File: config.mk
export PLATFORM = ihp-sg13g2
export DESIGN_NAME = fifo_stream_reader
export DESIGN_NICKNAME = d
export VERILOG_FILES = /design/src/rtl/fifo_pkg.sv /design/src/rtl/fifo_skid_buf.sv /design/src/rtl/fifo_stream_reader.sv
export SDC_FILE = /design/constraint.sdc
export NUM_CORES = 1
export LEC_CHECK = 0
export BUFFER_PORTS_ARGS = -buffer_cell sg13g2_buf_2
export CAP_MARGIN = 20
export CELL_PAD_IN_SITES_DETAIL_PLACEMENT = 1
export CELL_PAD_IN_SITES_GLOBAL_PLACEMENT = 1
export CORE_MARGIN = 24
export CORE_UTILIZATION = 36
export CTS_CLUSTER_SIZE = 4
export DETAILED_ROUTE_END_ITERATION = 10
export PLACE_DENSITY = 0.71
export SYNTH_ARGS = -nofsm -noshare
export SYNTH_HDL_FRONTEND = slang
export SYNTH_SLANG_ARGS = --single-unit
File: constraint.sdc
create_clock -name clk -period 1.8 [get_ports clk]
set_input_delay 0.27 -clock clk [delete_from_list [all_inputs] [get_ports clk]]
set_output_delay 0.27 -clock clk [all_outputs]
set_load 0.02 [all_outputs]
File: src/rtl/fifo_pkg.sv
// rtl/fifo_pkg.sv - shared types and helpers for the fifo stream reader
package fifo_pkg;

   localparam int DATA_W_DEF = 8;

   typedef enum logic [1:0] {
      IDLE  = 2'd0,
      RUN   = 2'd1,
      FLUSH = 2'd2
   } rd_state_e;

   // One output-buffer entry at the default data width: payload plus its burst-end tag
   typedef struct packed {
      logic [DATA_W_DEF-1:0] data;
      logic                  last;
   } buf_entry_t;

   // A word closes the burst when its index reaches len-1; len==0 means untagged stream
   function automatic logic burst_is_last(input logic [7:0] idx, input logic [7:0] len);
      return (len != 8'd0) && (idx == (len - 8'd1));
   endfunction

endpackage

File: src/rtl/fifo_skid_buf.sv
// rtl/fifo_skid_buf.sv - small in-order output buffer with push/pop and occupancy
module fifo_skid_buf #(
   parameter int WIDTH = 9,
   parameter int DEPTH = 2,
   localparam int OCC_W = $clog2(DEPTH + 1),
   localparam int PTR_W = (DEPTH > 1) ? $clog2(DEPTH) : 1
) (
   input  logic             clk,
   input  logic             rst,
   input  logic             push,
   input  logic [WIDTH-1:0] push_data,
   input  logic             pop,
   output logic [WIDTH-1:0] head,
   output logic [OCC_W-1:0] occ
);

   logic [WIDTH-1:0] mem [DEPTH];
   logic [PTR_W-1:0] rd_ptr;
   logic [PTR_W-1:0] wr_ptr;
   logic             do_push;
   logic             do_pop;

   // A full buffer still takes a push when the head leaves in the same cycle
   assign do_pop  = pop && (occ != '0);
   assign do_push = push && ((occ < OCC_W'(DEPTH)) || do_pop);
   assign head    = mem[rd_ptr];

   function automatic logic [PTR_W-1:0] next_ptr(input logic [PTR_W-1:0] p);
      return (p == PTR_W'(DEPTH - 1)) ? '0 : p + 1'b1;
   endfunction

   // Storage, pointers and occupancy; entries are zeroed on reset so head reads 0
   always_ff @(posedge clk) begin
      if (rst) begin
         rd_ptr <= '0;
         wr_ptr <= '0;
         occ    <= '0;
         for (int i = 0; i < DEPTH; i++) begin
            mem[i] <= '0;
         end
      end else begin
         if (do_push) begin
            mem[wr_ptr] <= push_data;
            wr_ptr      <= next_ptr(wr_ptr);
         end
         if (do_pop) begin
            rd_ptr <= next_ptr(rd_ptr);
         end
         if (do_push && !do_pop) begin
            occ <= occ + 1'b1;
         end else if (!do_push && do_pop) begin
            occ <= occ - 1'b1;
         end
      end
   end

endmodule

File: src/rtl/fifo_stream_reader.sv
// rtl/fifo_stream_reader.sv - fifo read master re-presenting words as a burst-tagged stream
module fifo_stream_reader
   import fifo_pkg::*;
#(
   parameter int DATA_W     = DATA_W_DEF,
   parameter int SKID_DEPTH = 2,
   parameter int CNT_W      = 16
) (
   input  logic              clk,
   input  logic              rst,
   input  logic              enable,
   input  logic [7:0]        cfg_burst_len,
   input  logic [DATA_W-1:0] fifo_data_out,
   input  logic              fifo_read_valid,
   input  logic              fifo_empty,
   output logic              fifo_read_en,
   output logic [DATA_W-1:0] m_data,
   output logic              m_valid,
   output logic              m_last,
   input  logic              m_ready,
   output logic              busy,
   output logic [CNT_W-1:0]  word_count,
   output logic              err_unexp
);

   localparam int OCC_W = $clog2(SKID_DEPTH + 1);
   localparam int ENT_W = DATA_W + 1;

   rd_state_e        state;
   logic             inflight;
   logic [7:0]       burst_len_q;
   logic [7:0]       burst_idx;
   logic [OCC_W-1:0] occ;
   logic [ENT_W-1:0] head;
   logic             pop;
   logic             push;
   logic             push_last;
   logic [OCC_W:0]   credit_used;

   assign pop       = m_valid & m_ready;
   assign push      = fifo_read_valid & inflight;
   assign push_last = burst_is_last(burst_idx, burst_len_q);

   assign m_valid = (occ != '0);
   assign m_data  = head[ENT_W-1:1];
   assign m_last  = head[0];

   // Slots already claimed after this cycle's pop, counting the read still in flight
   assign credit_used  = {1'b0, occ} - {{OCC_W{1'b0}}, pop} + {{OCC_W{1'b0}}, inflight};
   assign fifo_read_en = (state == RUN) && !fifo_empty &&
                         (credit_used < (OCC_W + 1)'(SKID_DEPTH));

   fifo_skid_buf #(
      .WIDTH (ENT_W),
      .DEPTH (SKID_DEPTH)
   ) u_skid (
      .clk       (clk),
      .rst       (rst),
      .push      (push),
      .push_data ({fifo_data_out, push_last}),
      .pop       (pop),
      .head      (head),
      .occ       (occ)
   );

   // Control FSM plus burst position tracking; burst length relatches only at a burst boundary
   always_ff @(posedge clk) begin
      if (rst) begin
         state       <= IDLE;
         busy        <= 1'b0;
         burst_len_q <= 8'd0;
         burst_idx   <= 8'd0;
      end else begin
         if (push) begin
            if (push_last) begin
               burst_idx   <= 8'd0;
               burst_len_q <= cfg_burst_len;
            end else if (burst_len_q == 8'd0) begin
               burst_idx <= 8'd0;
            end else begin
               burst_idx <= burst_idx + 8'd1;
            end
         end
         case (state)
            IDLE: begin
               if (enable) begin
                  state       <= RUN;
                  busy        <= 1'b1;
                  burst_len_q <= cfg_burst_len;
                  burst_idx   <= 8'd0;
               end
            end
            RUN: begin
               if (!enable) begin
                  state <= FLUSH;
               end
            end
            FLUSH: begin
               if (enable) begin
                  state <= RUN;
               end else if (!inflight && (occ == '0)) begin
                  state <= IDLE;
                  busy  <= 1'b0;
               end
            end
            default: begin
               state <= IDLE;
               busy  <= 1'b0;
            end
         endcase
      end
   end

   // Outstanding-read flag, sticky stray-data flag and delivered-word counter
   always_ff @(posedge clk) begin
      if (rst) begin
         inflight   <= 1'b0;
         err_unexp  <= 1'b0;
         word_count <= '0;
      end else begin
         if (fifo_read_en) begin
            inflight <= 1'b1;
         end else if (fifo_read_valid) begin
            inflight <= 1'b0;
         end
         if (fifo_read_valid && !inflight) begin
            err_unexp <= 1'b1;
         end
         if (pop) begin
            word_count <= word_count + CNT_W'(1);
         end
      end
   end

endmodule

File: ihp-sg13g2_excerpts/config.mk
# Excerpt of ihp-sg13g2/config.mk
# The design's config.mk overrides what is set with ?=.
export DONT_USE_CELLS += \
sg13g2_lgcp_1 \
sg13g2_sighold \
sg13g2_slgcp_1 \
sg13g2_dfrbp_2
export IO_PLACER_V ?= Metal2
export IO_PLACER_H ?= Metal3
export MIN_ROUTING_LAYER    ?= Metal2
export MAX_ROUTING_LAYER    ?= Metal5
File: ihp-sg13g2_excerpts/tech.lef
# Excerpt of ihp-sg13g2/lef/sg13g2_tech.lef
LAYER Metal2
  TYPE ROUTING ;
  DIRECTION VERTICAL ;
  PITCH 0.48 ;
  WIDTH 0.20 ;
END Metal2
LAYER Metal3
  TYPE ROUTING ;
  DIRECTION HORIZONTAL ;
  PITCH 0.42 ;
  WIDTH 0.20 ;
END Metal3
LAYER Metal4
  TYPE ROUTING ;
  DIRECTION VERTICAL ;
  PITCH 0.48 ;
  WIDTH 0.20 ;
END Metal4
LAYER Metal5
  TYPE ROUTING ;
  DIRECTION HORIZONTAL ;
  PITCH 0.42 ;
  WIDTH 0.20 ;
END Metal5
# Excerpt of ihp-sg13g2/lef/sg13g2_stdcell.lef
SITE CoreSite
  CLASS CORE ;
  SIZE 0.48 BY 3.78 ;
END CoreSite
File: ihp-sg13g2_excerpts/setRC.tcl
# Excerpt of ihp-sg13g2/setRC.tcl
# Resistance in kohm and capacitance in pF, per um of wire. Final timing uses extracted values instead.
set_layer_rc -layer Metal2 -resistance 2.53519E-03 -capacitance 1.69121E-04
set_layer_rc -layer Metal3 -resistance 1.54329E-03 -capacitance 1.82832E-04
set_layer_rc -layer Metal4 -resistance 6.31424E-04 -capacitance 1.66454E-04
set_layer_rc -layer Metal5 -resistance 6.84051E-04 -capacitance 8.57431E-05
set_wire_rc -signal -resistance 2.07259E-03 -capacitance 1.73072E-04
set_wire_rc -clock -resistance 2.48603E-03 -capacitance 1.44812E-04
File: ihp-sg13g2_excerpts/cells.lib
/* Parts of the Liberty data used for synthesis and timing (excerpt, values as in the source).
   Cells: for some kinds of gate, the type with the most instances after synthesis of the first run.
   Some cells of the worst setup path after layout of the first run are included. Delay tables are
   given for some arcs of that path, cut to the rows and columns near its slews and loads.
   Everything else is left out. */
/* ihp-sg13g2/lib/sg13g2_stdcell_typ_1p20V_25C.lib */
library (sg13g2_stdcell_typ_1p20V_25C) {
  delay_model : table_lookup;
  capacitive_load_unit (1,pf);
  leakage_power_unit : "1pW";
  time_unit : "1ns";
  voltage_unit : "1V";
  nom_temperature : 25;
  nom_voltage : 1.2;
  operating_conditions (sg13g2_stdcell_typ_1p20V_25C) {
    process : 1;
    temperature : 25;
    voltage : 1.2;
  }
  lu_table_template (TIMING_DELAY_7x7ds1) {
    variable_1 : input_net_transition;
    variable_2 : total_output_net_capacitance;
  }
  cell (sg13g2_and4_1) {
    area : 14.5152;
    pin (X) {
      direction : "output";
      function : "(A*B*C*D)";
      timing () {
        related_pin : "D";
        timing_sense : positive_unate;
        timing_type : combinational;
        cell_rise (TIMING_DELAY_7x7ds1) {
          index_1 ("0.174, 0.3294, 0.6408");
          index_2 ("0.001, 0.0234, 0.039");
          values ( \
            "0.188147, 0.272422, 0.317811", \
            "0.219707, 0.306693, 0.352879", \
            "0.266848, 0.358678, 0.406037" \
          );
        }
      }
    }
    pin (A) {
      direction : "input";
      capacitance : 0.00236977;
    }
    pin (B) {
      direction : "input";
      capacitance : 0.00249579;
    }
    pin (C) {
      direction : "input";
      capacitance : 0.00249119;
    }
    pin (D) {
      direction : "input";
      capacitance : 0.00249915;
    }
  }
  cell (sg13g2_dfrbpq_1) {
    area : 48.9888;
    cell_leakage_power : 510.516;
    pin (Q) {
      direction : "output";
      function : "IQ";
      timing () {
        related_pin : "CLK";
        timing_sense : non_unate;
        timing_type : rising_edge;
        cell_fall (TIMING_DELAY_7x7ds1) {
          index_1 ("0.0186, 0.0966");
          index_2 ("0.0234, 0.039");
          values ( \
            "0.209118, 0.243731", \
            "0.246853, 0.281603" \
          );
        }
      }
    }
    pin (CLK) {
      direction : "input";
      capacitance : 0.00276968;
    }
    pin (D) {
      direction : "input";
      capacitance : 0.00141962;
    }
    pin (RESET_B) {
      direction : "input";
      capacitance : 0.00508666;
    }
    ff (IQ,IQN) {
      clear : "RESET_B'";
      clocked_on : "CLK";
      next_state : "D";
    }
  }
  cell (sg13g2_nand4_1) {
    area : 10.8864;
    pin (Y) {
      direction : "output";
      function : "!(A*B*C*D)";
      timing () {
        related_pin : "A";
        timing_sense : negative_unate;
        timing_type : combinational;
        cell_fall (TIMING_DELAY_7x7ds1) {
          index_1 ("0.0186, 0.0966");
          index_2 ("0.001, 0.0234");
          values ( \
            "0.0571422, 0.23621", \
            "0.0832838, 0.269501" \
          );
        }
      }
    }
    pin (A) {
      direction : "input";
      capacitance : 0.00287103;
    }
    pin (B) {
      direction : "input";
      capacitance : 0.00301034;
    }
    pin (C) {
      direction : "input";
      capacitance : 0.00302907;
    }
    pin (D) {
      direction : "input";
      capacitance : 0.00299934;
    }
  }
  cell (sg13g2_nor2_1) {
    area : 7.2576;
    cell_leakage_power : 82.9235;
    pin (Y) {
      direction : "output";
      function : "!(A+B)";
    }
    pin (A) {
      direction : "input";
      capacitance : 0.00304068;
    }
    pin (B) {
      direction : "input";
      capacitance : 0.00291906;
    }
  }
  cell (sg13g2_nor4_1) {
    area : 10.8864;
    pin (Y) {
      direction : "output";
      function : "!(A+B+C+D)";
      timing () {
        related_pin : "D";
        timing_sense : negative_unate;
        timing_type : combinational;
        cell_rise (TIMING_DELAY_7x7ds1) {
          index_1 ("0.0186, 0.0966");
          index_2 ("0.001, 0.0234");
          values ( \
            "0.0712824, 0.340684", \
            "0.0957404, 0.36616" \
          );
        }
      }
    }
    pin (A) {
      direction : "input";
      capacitance : 0.00298675;
    }
    pin (B) {
      direction : "input";
      capacitance : 0.003003;
    }
    pin (C) {
      direction : "input";
      capacitance : 0.00297233;
    }
    pin (D) {
      direction : "input";
      capacitance : 0.00283259;
    }
  }
  cell (sg13g2_o21ai_1) {
    area : 9.072;
    cell_leakage_power : 126.64;
    pin (Y) {
      direction : "output";
      function : "!((A1+A2)*B1)";
    }
    pin (A1) {
      direction : "input";
      capacitance : 0.00337155;
    }
    pin (A2) {
      direction : "input";
      capacitance : 0.0033406;
    }
    pin (B1) {
      direction : "input";
      capacitance : 0.00320963;
    }
  }
}
==> Yosys cells after proc, flatten, opt, wreduce, memory -nomap -nowiden <==
Memories as Yosys holds them, arrays and structs flattened. A register that Yosys moved wholly into a read port is not among the register bits.
Index checks and enable logic that the tools add are counted.
{ "word_totals": {"ff_bits": 41, "mem_bits_rw": 18, "in_bits": 22, "output_inout_bits": 29, "word_cells": 91, "n_memories": 1} }
{ "memory_table": {"columns": ["name", "depth", "width", "read_ports", "rd_ports_with_merged_regs", "write_ports", "line_no", "source"], "rows": [
  ["u_skid.mem", 2, 9, 1, 1, 2, "fifo_skid_buf.sv:17", "logic [WIDTH-1:0] mem [DEPTH];"]
]} }
{ "classes": {"n_addsub": 9, "magnitude_cmp": 2, "n_eq_ne": 8, "mux": 34, "bitwise": 3, "reduce_logical": 24} }
{ "ops": {"columns": ["op", "count"], "rows": [
  ["8-bit 2-to-1 mux", 9],
  ["16-bit by 1-bit adder with 16-bit output (second input constant)", 1],
  ["1-bit 2-to-1 mux", 16],
  ["2-bit 2-to-1 mux", 6],
  ["1-bit logical AND", 9],
  ["9-bit 2-to-1 mux", 1],
  ["9-bit OR reduction", 1],
  ["8-bit by 1-bit adder with 8-bit output (second input constant)", 1],
  ["8-bit == test", 1],
  ["8-bit zero test", 1],
  ["2-bit inequality test (second input constant)", 4],
  ["8-bit nonzero test", 1],
  ["8-bit by 1-bit subtractor with 8-bit output (second input constant)", 1],
  ["2-bit one-hot mux with 3 select lines", 1],
  ["2-bit nonzero test", 3],
  ["1-bit zero test", 4],
  ["2-bit zero test", 2],
  ["4-bit AND reduction", 1],
  ["3-bit by 1-bit adder with 3-bit output", 1],
  ["3-bit by 2-bit less-than comparator with 1-bit output (second input constant)", 1],
  ["3-bit inequality test (second input constant)", 1],
  ["1-bit one-hot mux with 3 select lines", 1],
  ["3-bit AND reduction", 1],
  ["2-bit by 1-bit subtractor with 3-bit output", 1],
  ["9 further kinds", 11]
]} }

==> Depth between registers and ports, before layout <==
Gate-level depths: netlist of the first run.
{ "logic_depth": {"word_depth": 10, "depth_mapped": 8, "depth_no_buf": 7} }

==> Cells and area by module <==
Synthesis of the first run repeated with hierarchy kept, for this count alone.
{ "hier_totals": {"hier_cells": 401, "area_unflattened_um2": 6446.3} }
{ "by_module_without_submodules": {"columns": ["module", "instances", "cells_each", "area_each_um2", "seq_area_each_um2"], "rows": [
  ["fifo_stream_reader", 1, 259, 4067.6, 1812.6],
  ["fifo_skid_buf", 1, 142, 2378.6, 1126.7]
]} }

==> Worst setup path before layout of the first run <==
Ideal clock, no wire load.
{ "synth_path": {"path_type": "reg2reg", "start": "reg burst_len_q[1]", "end": "reg burst_len_q[3]", "setup_time_ns": 0.118, "arrival_time_ns": 1.313, "t_required_ns": 1.682, "path_slack_ns": 0.369, "stages_incl_launch_ff": 8, "n_path_buf": 0, "period_less_slack_ns": 1.431, "path_cell_list": "dfrbpq_1 > or4_1 > nor4_2 > nor2_1 > a221oi_1 > and4_1 > nor2_2 > mux2_1"} }
{ "synth_between": {"elab_chain_len": 7, "word_cells_on_any_way": 8, "classes_between": "add/sub (1); eq/ne (1); mux (4); reduce/logical (2)"} }
{ "synth_rtl": {"columns": ["item", "line_no", "source"], "rows": [
  ["start, declared", "fifo_stream_reader.sv:31", "logic [7:0] burst_len_q;"],
  ["start signal, assigned", "fifo_stream_reader.sv:77", "burst_len_q <= cfg_burst_len;"],
  ["start signal, assigned", "fifo_stream_reader.sv:89", "burst_len_q <= cfg_burst_len;"],
  ["8-bit by 1-bit subtractor with 8-bit output", "fifo_pkg.sv:20", "return (len != 8'd0) && (idx == (len - 8'd1));"],
  ["8-bit == test", "fifo_pkg.sv:20", null],
  ["1-bit logical AND (*)", "fifo_pkg.sv:20", null],
  ["8-bit 2-to-1 mux (*)", "fifo_stream_reader.sv:75", "if (push_last) begin"],
  ["8-bit 2-to-1 mux (*)", "fifo_stream_reader.sv:74", "if (push) begin"],
  ["8-bit 2-to-1 mux", "fifo_stream_reader.sv:86", "if (enable) begin"],
  ["8-bit 2-to-1 mux (*)", "fifo_stream_reader.sv:84", "case (state)"]
]} }
Every way passes the cells marked *; elsewhere a longest branch is shown, timed or not.
A chain may end at the register's enable or synchronous reset.

==> Worst setup path after layout of the first run <==
{ "layout_path": {"start": "reg burst_len_q[1]", "end": "reg burst_len_q[6]"} }
The elaborated chain is that of the path after synthesis.

==> Cells and area after synthesis of the first run, for the excerpt's cell types <==
{ "synth_cell_usage": {"columns": ["cell_type", "count", "area_um2"], "rows": [
  ["dfrbpq_1", 60, 2939.3],
  ["nor2_1", 37, 268.5],
  ["o21ai_1", 25, 226.8],
  ["and4_1", 3, 43.5],
  ["nand4_1", 3, 32.7],
  ["nor4_1", 3, 32.7],
  ["other types (26)", 215, 2258.4],
  ["all cells", 346, 5802.0]
]} }

==> Cell delays on the worst setup path of the routed design of the first run <==
With extracted wires. A load is pins plus wire; the timer also models wire resistance, so a delay can differ from the table's value at that load.
{ "layout_launch": {"path_type": "reg2reg", "launch_clock_arrival_ns": 0.3275} }
{ "layout_arcs": {"columns": ["cell_type", "arc", "edges", "wire_delay_in_ns", "in_slew_ns", "fanout", "output_load_pF", "cell_delay_ns"], "rows": [
  ["dfrbpq_1", "CLK -> Q", "rise -> fall", 0.0000, 0.0326, 7, 0.0341, 0.2394],
  ["or4_1", "B -> X", "fall -> fall", 0.0004, 0.1098, 5, 0.0241, 0.3000],
  ["o21ai_1", "B1 -> Y", "fall -> rise", 0.0003, 0.1059, 1, 0.0040, 0.0648],
  ["nand4_1", "A -> Y", "rise -> fall", 0.0000, 0.0781, 1, 0.0044, 0.1050],
  ["nor4_1", "D -> Y", "fall -> rise", 0.0000, 0.0915, 4, 0.0181, 0.3006],
  ["and4_1", "D -> X", "rise -> rise", 0.0002, 0.3496, 2, 0.0112, 0.2626],
  ["nor2_2", "B -> Y", "rise -> fall", 0.0001, 0.0717, 8, 0.0603, 0.1199],
  ["mux2_1", "S -> X", "fall -> rise", 0.0023, 0.1066, 1, 0.0063, 0.1678]
]} }
{ "layout_capture": {"arrival_time_ns": 1.8910, "t_required_ns": 2.0074, "path_slack_ns": 0.1164} }

==> results.md, run 1 <==
- Basic-gate share of the synthesized area counting and, or, nand and nor cells: 0.245
- First-pass iteration count of the detailed router: 4
- Final setup vio count: 0
- Post-DP HPWL: 9.10 mm
- Xor-xnor portion of the synthesized cell area: 0.0500
- Setup crit start kind: flop
- PwrDens: 435 mW/mm^2
- Post-route cell area: 0.00710 sq mm
- Number of cells upsized or downsized after cts: 0
- Number of global-route vias before repair: roughly 2900
- Count of routing violations after the opening detailed-route iteration: 132
- Total chip power: about 3.1 mW
- # Post-CTS Setup Buffers: 0
- Crit-path slowest cell: or4_1
- Result of the run: finished with violations
- Synth top cells by count: 60 x dfrbpq_1, 37 x nor2_1, 29 x nor2b_1
- Ratio of routed vias to standard cells: 5.37
- Portion of the post-synthesis area used by sequential elements: 0.507
- Die Height: 175 um
- Share of layout cells above drive strength 1: 0.159
- Reg-to-Reg Start: burst_len_q[1]
- Placed inst area: around 0.0067 sq mm
- Post-layout minimum cycle time: 1.68 ns
- Share of the clock period used by the worst path after layout: 0.935
- Average cell area after synthesis: 16.8 sq um
- Number of synthesis warnings: 1
- Final setup TNS: 0 ns
- Number of distinct standard cells referenced by the synthesized netlist: 32
- Global-route layer with the greatest usage: Metal2
- Final worst-path setup slack: approximately 0.12 ns
- End of the worst hold path: state[1]
- Avg WL per Cell: 23.7 um
- Clock tree from TritonCTS: done
- # Taps: 0
- Starting density of the core: 0.379
- Synthesized instance count: around 350
- Global placer's final weighted congestion: slightly above 0.5
- Initial antenna violation count: 0
- Count of placed standard cells in the final layout, fillers left out: 483
- Unrepaired setup endpoints after global routing: no
- Final cell utilization of the core: 0.463
- Pins over their slew limit: 0
- Static Leakage: 500 nW
- Placed instance count: 462
- Buffer depth of the longest clock path: 2
- Top Ports: 51
- Violations in the final reports: fanout limit
- Slowest stage delay, CP: ~0.3 ns
- Worst setup path category: flop to flop
- Cell-internal power: 2.59 mW
- Remaining global-route overflow: 0
- Sequential group share of total power: 0.597
- Die Outline Area: 0.0306 sq mm
- Layout Skew: about 0.0028 ns
- Root buffer cell: buf_4
- Number of max-fanout violations in the final report: 1
- Top cell type's share of synthesized area: 0.507
- CTS Hold Buffers Added: 0
- Maximum fanout encountered on the critical timing path: 8
- Sequence of cells on the critical path: or4_1 > o21ai_1 > nand4_1 > nor4_1 > and4_1 > nor2_2 > mux2_1
- Die span in x: 175 um
- Metal3 usage in global routing: 0.0811
- Worst min-delay path category: input port to flop
- Buf+Inv Stages, Crit Path: 0
- R2R depth: 7
- Number of clock sinks: 60
- Nets: a little over 500
- Actual slew at the worst max-slew pin: 0.350 ns
- ANT nets after route: 0
- Worst-path clk slew: roughly 0.03 ns
- Placeable core region: 0.0153 sq mm
- Upper clock frequency limit: 0.594 GHz
- Worst reg2reg setup slack: 0.12 ns
- Worst R2R End: burst_len_q[6]
- Area added between synthesis and finish: 22.4%
- Total count of hold-check failures in the final report: 0
- Fraction of power consumed by the clock network: 0.344
- Largest net degree at the start of global routing: 17
- Port-buffer cells: 50
- GR Metal2 Demand/Resource: 0.135
- Number of max-capacitance violations reported: 0
- Source-to-sink clock delay at the later pin of the worst-skew pair: 0.33 ns
- Wire length of the first global-routing pass: between 15 and 20 mm
- CP delay by family, top: simple AND/OR/NAND/NOR gates
- Setup crit end kind: flop
- Main flop type after synthesis: dfrbpq_1
- Global-route track usage on Metal4: 0.000577
- Combined area of all synthesized cells: 0.00580 sq mm
- Wirelength, routed: 11.4 mm
- Post-placement worst setup slack: 0.135 ns
- Sw Ratio: 0.163
- Number of H-tree levels: 4
- Top area cells in the synthesized netlist: dfrbpq_1 51%, mux2_1 5.9%, nor2_1 4.6%
- Worst voltage drop across the vdd grid: between 5 and 6 mV
- Largest family of logic cells by synthesized area: simple AND/OR/NAND/NOR gates
- Instance count along the most critical hold path: 2
- Arrival time worst endpoint: roughly 1.9 ns
- Relative slew margins: 0.861
- Number of CTS-inserted buffers: 17
- Net switching power: 505 uW
- Overall Global Routing Usage: 0.0526
- Compound-gate portion of the synthesized area: 0.0972
- Standard-cell row count: 32
- Final routed DRC violation total: 0
- Vias: roughly 2600
- Largest area contributor in the netlist: dfrbpq_1
- Number of antenna repair diodes: 0
- Post-synthesis mux area share: 0.0594
- Total of flip-flops plus latches after synthesis: 60
- Part of the total power dissipated in combinational logic: 0.058
- Worst hold path startpoint: enable
- WP data required: 2.01 ns
- Top-count cell post-synth: dfrbpq_1
- Worst Hold Slack: 0.0890 ns
-- worst max-delay path by stage --
stage                          end      startpoint  slack (ns)  cells past startpoint
finish              burst_len_q[6]  burst_len_q[1]        0.12                      7
CTS                 burst_len_q[6]  burst_len_q[1]        0.12                      7
detailed placement  burst_len_q[6]  burst_len_q[1]        0.14                      7
global route        burst_len_q[6]  burst_len_q[1]        0.02                      7
floorplan           burst_len_q[3]  burst_len_q[1]        0.37                      7
global placement    burst_len_q[7]  burst_len_q[1]        0.23                      7
-- worst register-to-register path, delay by kind of cell (launching register included) --
family | cells | stage delay (ns)
simple gates | 5 | 1.09
flops | 1 | 0.24
mux | 1 | 0.17
compound gates | 1 | 0.07
-- final cells by class --
type,instances,area [sq um]
Multi-Input combinational cell,254,2620
Clock buffer,17,392
Fill cell,1081,8230
Clock inverter,4,21.8
Timing Repair Buffer,67,577
Sequential cell,60,2940
Inverter,21,114
Tie cell,60,435
-- power by group through the flow --
stage	clock (mW)	combinational [mW]	sequential [mW]
after floorplan	0	0.129	1.86
after global placement	0	0.176	1.86
after detailed placement	0	0.180	1.87
after CTS	1.09	0.181	1.85
after global routing	1.16	0.203	1.85
final	1.06	0.181	1.85
-- state kept, by name (all words and copies together), names as in the netlist, 2 cells and up, named ones only --
register and count:
burst_idx 8, burst_len_q 8, state 2, u_skid.mem 18, u_skid.occ 2, word_count 16
-- routing by layer --
layer | share of wire | wire length (um)
Metal2 | 0.57 | 6480
Metal5 | 0 | 0
Metal3 | 0.42 | 4840
Metal4 | 0.011 | 124
-- placed cells by master (no fill, tap or decap) --
cell type,count
or4_1,1
nor2_2,1
and4_1,3
a22oi_1,13
nor2_1,37
nor4_2,2
mux2_1,19
a21o_1,3
and3_1,1
dfrbpq_1,60
nor4_1,3
nand3_1,10
buf_4,1
buf_2,50
nor2b_1,29
and4_2,1
buf_1,17
or2_2,4
o21ai_1,25
nand2_1,25
nor3_1,10
or2_1,3
xnor2_1,12
nand2b_1,17
buf_8,16
a21oi_1,11
tiehi,60
and2_1,7
inv_1,25
nor3_2,2
nand4_1,3
a221oi_1,4
xor2_1,8
-- cells by family after synthesis --
logic type / after synthesis
and+or+nand+nor: 159
DFF: 60
AOI/OAI and AO/OA: 56
buffers and inverters: 31
xor gates and xnor gates: 20
muxes: 19
other: 1
(Power assumes the default switching activity.)
==> run 2, diff against run 1 <==
ABC_AREA = 1   (was unset)
PLACE_DENSITY = 0.73   (was 0.71)
==> results.md, run 2 <==
- Initial antenna violation count: 0
- Nets: 540
- Port-buffer cells: 50
- Wirelength, routed: between 10 and 15 mm
- Crit-path slowest cell: dfrbpq_1
- Pins over their slew limit: 0
- Source-to-sink clock delay at the later pin of the worst-skew pair: approximately 0.33 ns
- Overall Global Routing Usage: 0.0531
- Global placer's final weighted congestion: ~0.49
- Placeable core region: 0.0150 sq mm
- Total chip power: 3.08 mW
- Cell seen most often among critical-path stages: nand2_1
- Largest area contributor in the netlist: dfrbpq_1
- Worst setup path category: flop to flop
- # Taps: 0
- Number of max-capacitance violations reported: 0
- Number of distinct standard cells referenced by the synthesized netlist: 27
- Worst voltage drop across the vdd grid: roughly 5.6 mV
- Static Leakage: 479 nW
- Die Height: 172 um
- Avg WL per Cell: 20.6 um
- Setup crit end kind: flop
- Worst min-delay path category: input port to flop
- Synth top cells by count: 79 x nand2_1, 60 x dfrbpq_1, 52 x inv_1
- Number of global-route vias before repair: 2839
- Post-layout minimum cycle time: 1.62 ns
- Largest net degree at the start of global routing: 17
- Ratio of routed vias to standard cells: 4.98
- Worst Hold Slack: slightly below 0.1 ns
- Slowest stage delay, CP: roughly 0.21 ns
- Starting density of the core: 0.370
- Synthesized instance count: 376
- Total of flip-flops plus latches after synthesis: 60
- Final setup vio count: 0
- ANT nets after route: 0
- Wire length of the first global-routing pass: 17.7 mm
- Register with the most flip-flops: u_skid.mem
- Main flop type after synthesis: dfrbpq_1
- Clock tree from TritonCTS: done
- Most frequent standard cell in the layout excluding fill and tap cells: nand2_1
- Area added between synthesis and finish: 25.2%
- Leading registers by flop count: u_skid.mem (18), word_count (16)
- Die span in x: 172 um
- Setup crit start kind: flop
- Top area cells in the synthesized netlist: dfrbpq_1 53%, nand2_1 10%, nor2_1 5.9%
- Share of the clock period used by the worst path after layout: 0.901
- Post-DP HPWL: roughly 8.6 mm
- Number of H-tree levels: 4
- Arrival time worst endpoint: 1.83 ns
- Actual slew at the worst max-slew pin: 0.257 ns
- PwrDens: ~440 mW/mm^2
- Violations in the final reports: fanout limit
- Buffer depth of the longest clock path: 2
- First-pass iteration count of the detailed router: 4
- Root buffer cell: buf_4
- Relative slew margins: 0.898
- Die Outline Area: 0.0297 sq mm
- Upper clock frequency limit: 0.616 GHz
- Number of synthesis warnings: 1
- WP data required: 2.01 ns
- Combined area of all synthesized cells: 0.00556 sq mm
- Average cell area after synthesis: approximately 15 sq um
- Standard-cell row count: 32
- Number of CTS-inserted buffers: 17
- Sequence of cells on the critical path: nor3_2 > nand2_1 > nor2_2 > nand2_1 > nand2_1 > nand2_1 > nand2_1 > nand2_1 > nor2_1 > nand3_1 > buf_4 > buf_1 > nand3_1 > nand2_1 > nor2_1
- Maximum fanout encountered on the critical timing path: 6
- Total count of hold-check failures in the final report: 0
- Top-count cell post-synth: nand2_1
- Result of the run: finished with violations
- Remaining global-route overflow: 0
- Top Ports: between 50 and 60
- Top cell type's share of synthesized area: 0.528
- Layout Skew: ~0.0028 ns
- Vias: 2589
- Worst-path clk slew: 0.03 ns
- Number of antenna repair diodes: 0
- Count of routing violations after the opening detailed-route iteration: 90
- Number of max-fanout violations in the final report: 1
- Final routed DRC violation total: 0
- Number of clock sinks: 60
- Portion of the post-synthesis area used by sequential elements: 0.528
- Filler instances: 1103
- Flip-flop count of the largest register after layout: 18
- Most frequent cells in the layout: 79 x nand2_1, 60 x dfrbpq_1, 60 x tiehi
- Share of layout cells above drive strength 1: 0.150
## run 2: changes by cell type after synthesis, moves of 7 or more
cell,previous run,this run
nand2b_1,17,4
nand2_1,25,79
nand3_1,10,19
a21oi_1,11,30
inv_1,21,52
nor2_1,37,45
a22oi_1,13,1
xor2_1,8,1
mux2_1,19,9
nor2b_1,29,3
## run 2: final timing paths
check | cells past startpoint | endpoint | slack [ns] | start
max | 15 | burst_len_q[3] | 0.18 | burst_len_q[1]
max reg2reg | 15 | burst_len_q[3] | 0.18 | burst_len_q[1]
min reg2reg | 1 | flop | 0.29 | u_skid.rd_ptr
min | 3 | burst_len_q[6] | 0.1 | cfg_burst_len[6]
## run 2: final cells by class
class                           instances  area [sq um]  area share
Inverter                               52           283      0.0406
Multi-Input combinational cell        254          2260       0.325
Clock inverter                          4          21.8     0.00313
Tie cell                               60           435      0.0625
Clock buffer                           17           392      0.0563
Timing Repair Buffer                   73           630      0.0904
Sequential cell                        60          2940       0.422
## run 2: layer usage
metal,track usage,wire [um]
Metal2,0.136,6030
Metal3,0.0823,4640
Metal4,0,44
Metal5,0,0
## run 2: repair_timing
| item | CTS | global route |
|---|---|---|
| setup buffers | 0 | 6 |
| resized for setup | 0 | 1 |
| hold buffers | 0 | 0 |
| endpoints found under the setup margin | 0 | 11 |
## run 2: logic make-up after synthesis
logic type	Yosys count	share of synthesized area
xor gates and xnor gates	9	0.0235
other	1	0.00130
and+or+nand+nor	184	0.268
AOI/OAI and AO/OA	52	0.0851
muxes	9	0.0293
DFF	60	0.528
buffers and inverters	61	0.0642
## run 2: power breakdown
group | total [mW] | internal [mW] | switching [mW]
clock | 1.06 | 0.675 | 0.382
sequential | 1.85 | 1.84 | 0.0120
combinational | 0.174 | 0.0644 | 0.110
## run 2: metrics by stage
| stage | std cells | area, sq um | utilization | setup TNS (ns) | worst slack, ns |
|---|---|---|---|---|---|
| floorplan | 435 | 5990 | - | 0 | 0.336 |
| global placement | 493 | 6500 | 0.432 | 0 | 0.177 |
| detailed placement | 493 | 6500 | 0.432 | 0 | 0.111 |
| CTS | 514 | 6910 | 0.460 | 0 | 0.0838 |
| global route | 520 | 6970 | 0.463 | -0.0369 | -0.0336 |
| finish | 520 | 6970 | 0.463 | 0 | 0.178 |
## run 2: critical path: cells and delay by family, from the launching register on
kind | cells | cell delay (ns)
flip-flops | 1 | 0.21
AND/OR/NAND/NOR | 13 | 1.06
buffers and inverters | 2 | 0.23
==> run 3, diff against run 2 <==
PLACE_DENSITY = 0.76   (was 0.73)
clock period = 1.35 ns   (was 1.8 ns; I/O delays follow)
==> results.md, run 3 (synthesized netlist as in run 2, its figures left out) <==
- Filler instances: 1113
- Unrepaired setup endpoints after global routing: yes
- Placed instance count: 514
- Result of the run: finished with violations
- Register with the most flip-flops: u_skid.mem
- Vias: 2782
- Share of layout cells above drive strength 1: 0.251
- Wire length of the first global-routing pass: between 15 and 20 mm
- End of the worst hold path: burst_len_q[2]
- Number of max-fanout violations in the final report: 1
- Number of H-tree levels: 4
- Initial antenna violation count: 0
- Post-DP HPWL: 8.78 mm
- Arrival time worst endpoint: 1.62 ns
- Static Leakage: about 450 nW
- Reg-to-Reg Start: burst_len_q[0]
- Root buffer cell: buf_4
- Final worst-path setup slack: -0.0538 ns
- Number of global-route vias before repair: around 3000
- Area added between synthesis and finish: 35.2%
- Relative slew margins: 0.917
- Worst-path clk slew: 0.03 ns
- Worst reg2reg setup slack: -0.05 ns
- Overall Global Routing Usage: 0.0558
- Number of clock sinks: 60
- Maximum fanout encountered on the critical timing path: 7
- Total chip power: 4.29 mW
- Remaining global-route overflow: 0
- R2R depth: 13
- Number of CTS-inserted buffers: 17
- Worst setup path category: flop to flop
- Die span in x: 172 um
- Nets: 573
- Violations in the final reports: fanout limit, setup timing
- Total count of hold-check failures in the final report: 0
- Standard-cell row count: 32
- Actual slew at the worst max-slew pin: 0.209 ns
- Buffer depth of the longest clock path: 2
- Port-buffer cells: 50
- Final cell utilization of the core: 0.500
- Instance count along the most critical hold path: 3
- Share of the clock period used by the worst path after layout: 1.04
- Starting density of the core: 0.370
- Number of max-capacitance violations reported: 0
- Worst min-delay path category: input port to flop
- Worst voltage drop across the vdd grid: 15.4 mV
- Die Outline Area: 0.0297 sq mm
- Global placer's final weighted congestion: 0.490
- Count of placed standard cells in the final layout, fillers left out: 562
- Crit-path slowest cell: dfrbpq_2
- Wirelength, routed: 11.7 mm
- Top Ports: 51
- Slowest stage delay, CP: 0.19 ns
- Setup crit start kind: flop
- Most frequent cells in the layout: 60 x tiehi, 60 x buf_2, 59 x nand2_1
- Upper clock frequency limit: 0.712 GHz
- # Taps: 0
- Setup crit end kind: flop
- WP data required: 1.56 ns
- Number of antenna repair diodes: 0
- Post-layout minimum cycle time: 1.40 ns
- Clock tree from TritonCTS: done
- Source-to-sink clock delay at the later pin of the worst-skew pair: 0.33 ns
- ANT nets after route: 0
- Ratio of routed vias to standard cells: 4.95
- Count of routing violations after the opening detailed-route iteration: a little over 100
- Die Height: 172 um
- Placeable core region: 0.0150 sq mm
- Layout Skew: ~0.0044 ns
- PwrDens: about 570 mW/mm^2
- Flip-flop count of the largest register after layout: 18
- First-pass iteration count of the detailed router: 4
- Leading registers by flop count: u_skid.mem (18), word_count (16)
- Largest net degree at the start of global routing: 17
- Final setup vio count: 10
- Final setup TNS: -0.358 ns
- Worst R2R End: burst_len_q[0]
- Final routed DRC violation total: 0
- Avg WL per Cell: a little over 20 um
- Sequence of cells on the critical path: nor3_2 > nand2_2 > nor2_2 > nand3_1 > nand3b_1 > nand2_1 > nor2_2 > nand3_1 > buf_4 > buf_2 > nand3_1 > nand2_1 > nor2_2
- Pins over their slew limit: 0
- Worst hold path startpoint: cfg_burst_len[2]
-- run 3: cell count changes in the layout (fill, tap and decap cells not counted), moves of 3 or more --
cell      previous run  this run
a21oi_1             30        26
a21oi_2              0         4
buf_1               21        50
buf_2               51        60
dfrbpq_1            60        51
dfrbpq_2             0         9
inv_1               56        52
inv_2                0         3
nand2_1             79        59
nand2_2              2        22
nor2_1              44        36
nor2_2               3        11
nor3_1              15        12
nor3_2               3         6
-- run 3: cell type report --
cell class                      instances  area, sq um  area share
Timing Repair Buffer                  106          934       0.124
Clock buffer                           26          457      0.0608
Inverter                               52          294      0.0391
Tie cell                               60          435      0.0579
Multi-Input combinational cell        254         2430       0.322
Clock inverter                          4         21.8     0.00289
Sequential cell                        60         2960       0.393
-- run 3: repair_timing --
item / 4_1_cts / 5_1_grt
setup endpoints to repair: 24 / 27
setup buffers: 9 / 8
hold buffers: 0 / 1
resized for setup: 30 / 22
endpoints found under the hold margin: 0 / 1
pin swaps: 11 / 15
-- run 3: how the worst max path moves through the flow --
stage                        start              to  slack (ns)
global route        burst_len_q[1]  burst_len_q[6]       -0.18
CTS                 burst_len_q[2]  burst_len_q[5]       -0.05
floorplan            u_skid.occ[0]  word_count[15]       -0.04
detailed placement         m_ready  word_count[15]        -0.1
finish              burst_len_q[0]  burst_len_q[0]       -0.05
global placement    burst_len_q[0]  burst_len_q[7]       -0.02
-- run 3: per-layer routing --
layer / GRT usage / vias up / wire, um
Metal1: - / 1555 / -
Metal5: 0 / - / 0
Metal4: 0 / 0 / 124
Metal2: 0.146 / 1201 / 6810
Metal3: 0.0844 / 26 / 4720
-- run 3: critical path: cells and delay by family, from the launching register on --
family / cells / cell delay [ns]
buffers and inverters: 2 / 0.19
DFF: 1 / 0.19
and+or+nand+nor: 11 / 0.90
-- run 3: through the flow --
step	setup slack, ns	hold slack (ns)	cell area (sq um)
after CTS	-0.0498	0.0129	7380
final	-0.0538	0.0308	7520
after global routing	-0.178	0.00607	7520
after detailed placement	-0.0987	0.280	6700
after global placement	-0.0224	0.274	6700
after floorplan	-0.0357	0.259	6010
-- run 3: power breakdown --
part	switching [mW]	internal, mW
Combinational	0.170	0.113
Clock	0.560	0.976
Sequential	0.0158	2.45
